===== src/rtl/ad7864_multi_drv.sv =====
// Multi-chip AD7864 acquisition sequencer: shared CONVST, BUSY wait, per-chip/channel reads, tagged samples.
// Optional BUSY-wait timeout is compiled in with `define AD7864_TIMEOUT_EN.
module ad7864_multi_drv #(
  parameter int CHIP_NO  = 4,
  parameter int CH_NUM   = 4,
  parameter int DATA_W   = 12,
  parameter int CONV_CYC = 2,
  parameter int RD_CYC   = 3,
  parameter int TMO_CYC  = 255
) (
  input  logic               clkin,
  input  logic               rst,
  input  logic               dsp_conv_bar,
  output logic               ad_conv_bar,
  output logic [CHIP_NO-1:0] ad_cs_bar,
  output logic               ad_rd_bar,
  output logic [3:0]         ad_sl,
  input  logic [CHIP_NO-1:0] ad_busy,
  input  logic [DATA_W-1:0]  ad_db,
  output logic [DATA_W-1:0]  smp_data,
  output logic [2:0]         smp_chip,
  output logic [1:0]         smp_ch,
  output logic               smp_vld,
  output logic               db_rdy,
  output logic               seq_busy,
  output logic               err_ovr,
  output logic               err_tmo
);

  localparam int CNT_M1 = (CONV_CYC > RD_CYC) ? CONV_CYC : RD_CYC;
  localparam int CNT_M2 = (CNT_M1 > TMO_CYC) ? CNT_M1 : TMO_CYC;
  localparam int CNT_W  = $clog2(CNT_M2 + 1);

  typedef enum logic [2:0] {IDLE, CONV, WAIT_HI, WAIT_LO, CS_SETUP, READ, GAP, DONE} state_t;

  state_t            state_reg, state_next;
  logic [CNT_W-1:0]  cnt_reg, cnt_next;
  logic [2:0]        chip_reg, chip_next;
  logic [1:0]        ch_reg, ch_next;
  logic              sync1_reg, sync2_reg, sync3_reg;
  logic              req, capture, frame_done, tmo_abort, tmo_hit, cs_act;
  logic [DATA_W-1:0] smp_data_reg;
  logic [2:0]        smp_chip_reg;
  logic [1:0]        smp_ch_reg;
  logic              smp_vld_reg, db_rdy_reg, seq_busy_reg, err_ovr_reg, err_tmo_reg;

  // sync3 is the edge register: a request is a falling edge of the synchronised input
  always_ff @(posedge clkin or posedge rst) begin
    if (rst) begin
      sync1_reg <= 1'b1;
      sync2_reg <= 1'b1;
      sync3_reg <= 1'b1;
    end else begin
      sync1_reg <= dsp_conv_bar;
      sync2_reg <= sync1_reg;
      sync3_reg <= sync2_reg;
    end
  end
  assign req = sync3_reg & ~sync2_reg;

`ifdef AD7864_TIMEOUT_EN
  assign tmo_hit = (cnt_reg == CNT_W'(TMO_CYC - 1));
`else
  assign tmo_hit = 1'b0;
`endif

  always_ff @(posedge clkin or posedge rst) begin
    if (rst) begin
      state_reg <= IDLE;
      cnt_reg   <= '0;
      chip_reg  <= '0;
      ch_reg    <= '0;
    end else begin
      state_reg <= state_next;
      cnt_reg   <= cnt_next;
      chip_reg  <= chip_next;
      ch_reg    <= ch_next;
    end
  end

  always_comb begin
    state_next = state_reg;
    cnt_next   = cnt_reg;
    chip_next  = chip_reg;
    ch_next    = ch_reg;
    capture    = 1'b0;
    frame_done = 1'b0;
    tmo_abort  = 1'b0;
    case (state_reg)
      IDLE: begin
        cnt_next = '0;
        if (req) state_next = CONV;
      end
      CONV: begin
        if (cnt_reg == CNT_W'(CONV_CYC - 1)) begin
          state_next = WAIT_HI;
          cnt_next   = '0;
        end else begin
          cnt_next = cnt_reg + CNT_W'(1);
        end
      end
      WAIT_HI: begin
        if (|ad_busy) begin
          state_next = WAIT_LO;
          cnt_next   = '0;
        end else if (tmo_hit) begin
          state_next = IDLE;
          tmo_abort  = 1'b1;
        end else begin
`ifdef AD7864_TIMEOUT_EN
          cnt_next = cnt_reg + CNT_W'(1);
`endif
        end
      end
      WAIT_LO: begin
        if (~|ad_busy) begin
          state_next = CS_SETUP;
          cnt_next   = '0;
          chip_next  = '0;
          ch_next    = '0;
        end else if (tmo_hit) begin
          state_next = IDLE;
          tmo_abort  = 1'b1;
        end else begin
`ifdef AD7864_TIMEOUT_EN
          cnt_next = cnt_reg + CNT_W'(1);
`endif
        end
      end
      CS_SETUP: begin
        state_next = READ;
        cnt_next   = '0;
      end
      READ: begin
        if (cnt_reg == CNT_W'(RD_CYC - 1)) begin
          capture    = 1'b1;
          state_next = GAP;
          cnt_next   = '0;
        end else begin
          cnt_next = cnt_reg + CNT_W'(1);
        end
      end
      GAP: begin
        if (ch_reg != 2'(CH_NUM - 1)) begin
          ch_next    = ch_reg + 2'd1;
          state_next = READ;
        end else if (chip_reg != 3'(CHIP_NO - 1)) begin
          chip_next  = chip_reg + 3'd1;
          ch_next    = '0;
          state_next = CS_SETUP;
        end else begin
          state_next = DONE;
        end
      end
      DONE: begin
        frame_done = 1'b1;
        state_next = IDLE;
      end
      default: state_next = IDLE;
    endcase
  end

  always_ff @(posedge clkin or posedge rst) begin
    if (rst) begin
      smp_data_reg <= '0;
      smp_chip_reg <= '0;
      smp_ch_reg   <= '0;
      smp_vld_reg  <= 1'b0;
      db_rdy_reg   <= 1'b0;
      seq_busy_reg <= 1'b0;
      err_ovr_reg  <= 1'b0;
      err_tmo_reg  <= 1'b0;
    end else begin
      smp_vld_reg <= capture;
      db_rdy_reg  <= frame_done;
      err_ovr_reg <= req && (state_reg != IDLE);
      err_tmo_reg <= tmo_abort;
      if (capture) begin
        smp_data_reg <= ad_db;
        smp_chip_reg <= chip_reg;
        smp_ch_reg   <= ch_reg;
      end
      if (state_reg == IDLE && req)   seq_busy_reg <= 1'b1;
      else if (frame_done || tmo_abort) seq_busy_reg <= 1'b0;
    end
  end

  // Strobes decode straight from the state register so reset releases them without waiting for a clock
  assign cs_act      = (state_reg == CS_SETUP) || (state_reg == READ) || (state_reg == GAP);
  assign ad_conv_bar = (state_reg != CONV);
  assign ad_rd_bar   = (state_reg != READ);

  generate
    for (genvar gi = 0; gi < CHIP_NO; gi++) begin : g_cs
      assign ad_cs_bar[gi] = ~(cs_act && (chip_reg == 3'(gi)));
    end
    for (genvar gi = 0; gi < 4; gi++) begin : g_sl
      assign ad_sl[gi] = (gi < CH_NUM) ? 1'b1 : 1'b0;
    end
  endgenerate

  assign smp_data = smp_data_reg;
  assign smp_chip = smp_chip_reg;
  assign smp_ch   = smp_ch_reg;
  assign smp_vld  = smp_vld_reg;
  assign db_rdy   = db_rdy_reg;
  assign seq_busy = seq_busy_reg;
  assign err_ovr  = err_ovr_reg;
  assign err_tmo  = err_tmo_reg;

endmodule


===== config.mk =====
export PLATFORM = asap7
export DESIGN_NAME = ad7864_multi_drv
export DESIGN_NICKNAME = d
export VERILOG_FILES = /design/src/rtl/ad7864_multi_drv.sv
export SDC_FILE = /design/constraint.sdc
export NUM_CORES = 1
export LEC_CHECK = 0
export BUFFER_PORTS_ARGS = -buffer_cell BUFx2_ASAP7_75t_R
export CORE_MARGIN = 1
export CORE_UTILIZATION = 50
export CORNER = BC
export CTS_BUF_LIST = BUFx16f_ASAP7_75t_R
export CTS_CLUSTER_DIAMETER = 20
export CTS_CLUSTER_SIZE = 20
export DETAILED_ROUTE_END_ITERATION = 8
export GPL_ROUTABILITY_DRIVEN = 0
export GPL_TIMING_DRIVEN = 0
export PLACE_DENSITY = 0.78
export SYNTH_ARGS = -nofsm -noshare
export SYNTH_HDL_FRONTEND = slang
export SYNTH_SLANG_ARGS = --single-unit
export TNS_END_PERCENT = 10

===== constraint.sdc =====
# times in ps, capacitances in fF
create_clock -name clkin -period 190 [get_ports clkin]
set_input_delay 19 -clock clkin [delete_from_list [all_inputs] [get_ports clkin]]
set_output_delay 19 -clock clkin [all_outputs]
set_load 1 [all_outputs]

**Word-level counts from Yosys, hierarchy flattened**

Index checks and enable logic that the tools add are counted.

- Mux-type cells: 26
- Reductions and logical operators: 20
- Add/subtract/negate cells: 3
- Bitwise logic cells: 6
- Eq/ne operators: 24

Operator list:

| operator | count |
|---|---|
| 8-bit case mux with 5 select lines | 1 |
| 8-bit two-way mux | 4 |
| 3-bit two-way mux | 8 |
| 3-bit case mux with 8 select lines | 1 |
| 2-bit inequality test (second input constant) | 8 |
| 3-bit by 2-bit == test with 1-bit output (second input constant) | 4 |
| 3-bit == test (second input constant) | 4 |
| 2-bit two-way mux | 5 |
| 8-bit by 1-bit adder with 8-bit output (second input constant) | 1 |
| 8-bit by 1-bit == test with 1-bit output (second input constant) | 1 |
| 8-bit by 2-bit == test with 1-bit output (second input constant) | 1 |
| 3-bit by 1-bit == test with 1-bit output (second input constant) | 2 |
| 1-bit logical AND | 6 |
| 3-bit zero test | 2 |
| 3-bit inequality test (second input constant) | 2 |
| 3-bit case mux with 2 select lines | 1 |
| 3-bit AND reduction | 2 |
| 1-bit two-way mux | 5 |
| 1-bit NOT | 5 |
| 5-bit AND reduction | 1 |
| 5-bit nonzero test | 1 |
| 2-bit case mux with 2 select lines | 1 |
| 4-bit AND reduction | 1 |
| 2-bit nonzero test | 2 |
| other kinds (9) | 10 |

- Output and inout bits: 32
- Flip-flop bits (word level): 40
- Bits of input ports: 19

**Depth between registers and ports, before layout**

- Word-level depth: 5
- Depth in mapped cells: 6
- Gate-level depth less buffers: 6

**Worst setup path before layout**

No wires, ideal clock.

- Path kind: reg-to-reg
- Start point: register state_reg[0]
- End point: register smp_chip_reg[1] (netlist: smp_chip[1])
- Buffers on the path: 2
- Path slack: -5.1 ps
- Stages on the path, launching flop included: 7
- Data required time: 175.3 ps
- Data arrival time: 180.4 ps
- Cell sequence: DFFASRHQNx1 INVx1 AND3x1 BUFx2 NAND2x1 BUFx3 OA21x2

- Word-level cells in the longest chain between the ends: 2

RTL lines:

| element | RTL line | source |
|---|---|---|
| from (decl) | 36 | `state_t state_reg, state_next;` |
| from (signal assigned) | 74 | `state_reg <= state_next;` |
| 3-bit == test | 89 | `case (state_reg)` |
| 1-bit two-way mux | 89 |  |
| to (signal assigned) | 180 | `smp_chip_reg <= chip_reg;` |
| to (decl) | 43 | `logic [2:0] smp_chip_reg;` |

Every way passes these cells.
A chain may end at the register's enable or synchronous reset.

**Final worst setup path**

- Start point: register state_reg[1]
- End point: output ad_cs_bar[2]

- Word-level cells in the longest chain between the ends: 5

RTL lines:

| element | RTL line | source |
|---|---|---|
| 3-bit == test | 189 | `assign cs_act = (state_reg == CS_SETUP) \|\| (state_reg == READ) \|\| (state_reg == GAP);` |
| 1-bit logical OR | 189 |  |
| 1-bit logical OR * | 189 |  |
| 1-bit logical AND * | 195 | `assign ad_cs_bar[gi] = ~(cs_act && (chip_reg == 3'(gi)));` |
| 1-bit NOT * | 195 |  |
| to (decl) | 15 | `output logic [CHIP_NO-1:0] ad_cs_bar,` |

Every way passes the cells marked *; elsewhere a longest branch is shown, timed or not.

==> metrics.yaml <==
rows: 29
critPathKind: "flop to output port"
netlist.area_leader.share_pct: 47.90
timing.fmax_mhz: 5327
power_per_cell_area_nw_per_um2: 33150
synth-async-reset-ratio_pct: 100.0
via_count_of_the_first_global_routing_pass: 2356
die_height_um: 9.956
finalNetCount: 357
power_frac_clock_pct: 27.8
clk_pin_slew_ps: 9
switching_share_pct: 37.26
drtAntennaViolNets: 0
yosysMostFrequentCell: "INVx1_ASAP7_75t_R"
ys.warnings.count: 1
cts-root-to-sink-buffers: 2
synth.distinct_cells: 31
crit_path_max_incr_delay_ps: 45
internal_power_uw: 872.4
die_width_um: 9.956
whs_ps: 1.530
timing.critical_path.cells: "BUFx6f > NOR2x2 > NOR2x2 > AND4x1 > INVx1 > BUFx2"
grt_usage_pct: 8.076
p_seq_share_pct: 26.7
timing.critical_path.buf_inv: 3
synth_top_cells_by_area: "DFFASRHQNx1_ASAP7_75t_R 48%, AO21x1_ASAP7_75t_R 7.2%, OA21x2_ASAP7_75t_R 6.4%"
synth_comb_area_leader: "compound AO/OA/AOI/OAI gates"
finalCriticalPeriod_ps: 187.7
cpLargestDelayFamily: "simple AND/OR/NAND/NOR gates"
pin_count: 51
outcome: "completed"
p_comb_share_pct: 45.5
min_period_over_period_pct: 98.81
via_per_inst: 6.176
cts_inserted_buffers: 5
synth_compound_gate_area_share_pct: 25.89
worst_skew_pair.late_latency_ps: 32
drc_errors: 0
synth_flop_cell: "DFFASRHQNx1_ASAP7_75t_R"
drt_pre_antenna_iters: 3
switchingPower_uw: 518.1
slew_violations: 0
critPathMostFrequentCell: "NOR2x2_ASAP7_75t_R"
maxSlewHeadroom_pct: 15.98
grt_start_max_net_pins: 41
ys_seq_elements: 40
synth-adder-area-share_pct: 0
placeable_core_region_um2: 61.73
cts_tree: "done"
place.port_buffers: 45
setup-violations-final: 0
worstPathMaxFanout: 10
dr.first_iter.drc_count: 82
fin_skew_ps: 2.668
signed_area_change_from_the_synthesized_netlist_to_the_final_layout_pct: 32.52
tritoncts_num_sinks: 40
overall_die_area_um2: 99.12
synthDominantAreaCellType: "DFFASRHQNx1_ASAP7_75t_R"
synth-seq-area-share_pct: 47.90
overflow: 0
first_pass_grt_wire_length_mm: 1.032
power.static_leakage_uw: 0.02293
post_synth.cell_area_avg_um2: 0.1376
worstPathArrival_ps: 169
unrepaired_setup_endpoints_after_global_routing: "true"
synth.top_cells.by_count: "44 x INVx1_ASAP7_75t_R, 40 x DFFASRHQNx1_ASAP7_75t_R, 26 x AO21x1_ASAP7_75t_R, 20 x OA21x2_ASAP7_75t_R, 13 x BUFx2_ASAP7_75t_R"
ir_worst_vdd_uv: 8388
synthXorXnorAreaFrac_pct: 0.5067
place_hpwl_um: 439.6
cp_slowest_cell: "DFFASRHQNx1_ASAP7_75t_R"
timing.hold.worst.class: "input pin to flop"
totalWireLength_um: 619
synth-simple-area-share_pct: 15.61
finalHoldViolations: 0
utilization_pct: 67.95
post_detailed_placement_cell_area_um2: 38.53
cp.required_ps: 171
route.detailed.wl_per_inst_um: 1.559
worst-slew-pin-transition_ps: 268.9
largest_register_ff_count: 12
cts-htree-levels: 2
stdcell_area_um2: 41.95
setup-tns-final_ps: 0
final_layout_size_suffix_gt1_share_pct: 37.17
filler_cell_count: 329
timing.critical_path.to_type: "output port"
mappedNetlistArea_um2: 31.65
cts_root_cell: "BUFx16f_ASAP7_75t_R"
num_antenna_cells: 0
route.vias.total: 2452
crit_path_start_kind: "flop"
timing.max_cap.violations: 0
initial_utilization_pct: 51.27
mapped_cells: 230
## what timing repair did
| action | CTS | global route |
|---|---|---|
| gates cloned | 0 | 0 |
| endpoints found under the hold margin | 1 | 0 |
| gates resized for setup | 12 | 5 |
| setup buffers | 10 | 2 |
| endpoints found under the setup margin | 21 | 19 |
| hold buffers | 2 | 0 |
| pin swaps | 5 | 5 |
## path summary, 6_finish.rpt
| path | to | cells after the start | slack [ps] | start |
|---|---|---|---|---|
| setup / recovery | ad_cs_bar[2] | 6 | 2 | state_reg[1] |
| hold / removal | smp_data[7] | 2 | 2 | ad_db[7] |
| setup reg to reg | cnt_reg[5] | 6 | 2 | cnt_reg[7] |
| hold reg to reg | sync2_reg | 1 | 33 | sync1_reg |
| max in group asynchronous | sync2_reg | 2 | 43 | rst |
| min in group asynchronous | cnt_reg[7] | 2 | 45 | rst |
## final cells by class
type | count | area, um^2 | share of cell area, %
Multi-Input combinational cell | 129 | 13.47 | 32.12
Timing Repair Buffer | 59 | 4.505 | 10.74
Sequential cell | 40 | 15.16 | 36.15
Clock inverter | 3 | 0.2333 | 0.5561
Tap cell | 58 | 1.691 | 4.032
Buffer | 14 | 1.312 | 3.128
Clock buffer | 5 | 1.604 | 3.823
Tie cell | 45 | 1.968 | 4.692
Inverter | 44 | 1.997 | 4.762
## per-layer routing
metal | GRT usage (%) | wire (um) | vias to the layer above
M4 | 2.854 | 61 | 34
M2 | 15.92 | 213 | 1330
M3 | 17.44 | 320 | 155
M6 | 0 | 0 | 0
M1 | - | - | 933
M7 | 0 | 0 | -
M5 | 2.977 | 24 | 0
## cells in the final DEF (no fill, tap or decap), types with 5 or more instances in the layout
| cell type | n |
|---|---|
| AOI21x1_ASAP7_75t_R | 6 |
| OAI21x1_ASAP7_75t_R | 8 |
| INVx1_ASAP7_75t_R | 40 |
| BUFx3_ASAP7_75t_R | 16 |
| DFFASRHQNx1_ASAP7_75t_R | 40 |
| NOR2x1_ASAP7_75t_R | 7 |
| TIEHIx1_ASAP7_75t_R | 44 |
| BUFx16f_ASAP7_75t_R | 5 |
| OR3x1_ASAP7_75t_R | 6 |
| AND2x2_ASAP7_75t_R | 5 |
| NAND2x1_ASAP7_75t_R | 8 |
| AND3x1_ASAP7_75t_R | 8 |
| OA21x2_ASAP7_75t_R | 20 |
| BUFx2_ASAP7_75t_R | 53 |
| AO21x1_ASAP7_75t_R | 26 |
## cell families (layout without fill, tap and decap cells)
logic type,after synthesis,after routing
simple gates,52,52
compound gates,76,76
xor+xnor,1,1
buf+inv,59,125
other cells,2,45
flops,40,40
## power by group through the flow
stage,clock [uW],sequential [uW],combinational (uW)
detailed placement,0,379,556
CTS,390,372,621
global placement,0,378,548
floorplan,0,373,457
finish,387,371,633
global route,401,375,658
## per-stage QoR
step / worst slack [ps] / power (uW) / cells
finish: 2.267 / 1390 / 397
global route: -1.165 / 1435 / 397
CTS: -1.191 / 1383 / 396
detailed placement: -14.62 / 934.7 / 376
global placement: -12.73 / 926.0 / 376
floorplan: 0.9096 / 830.4 / 273
(Power assumes the default switching activity.)
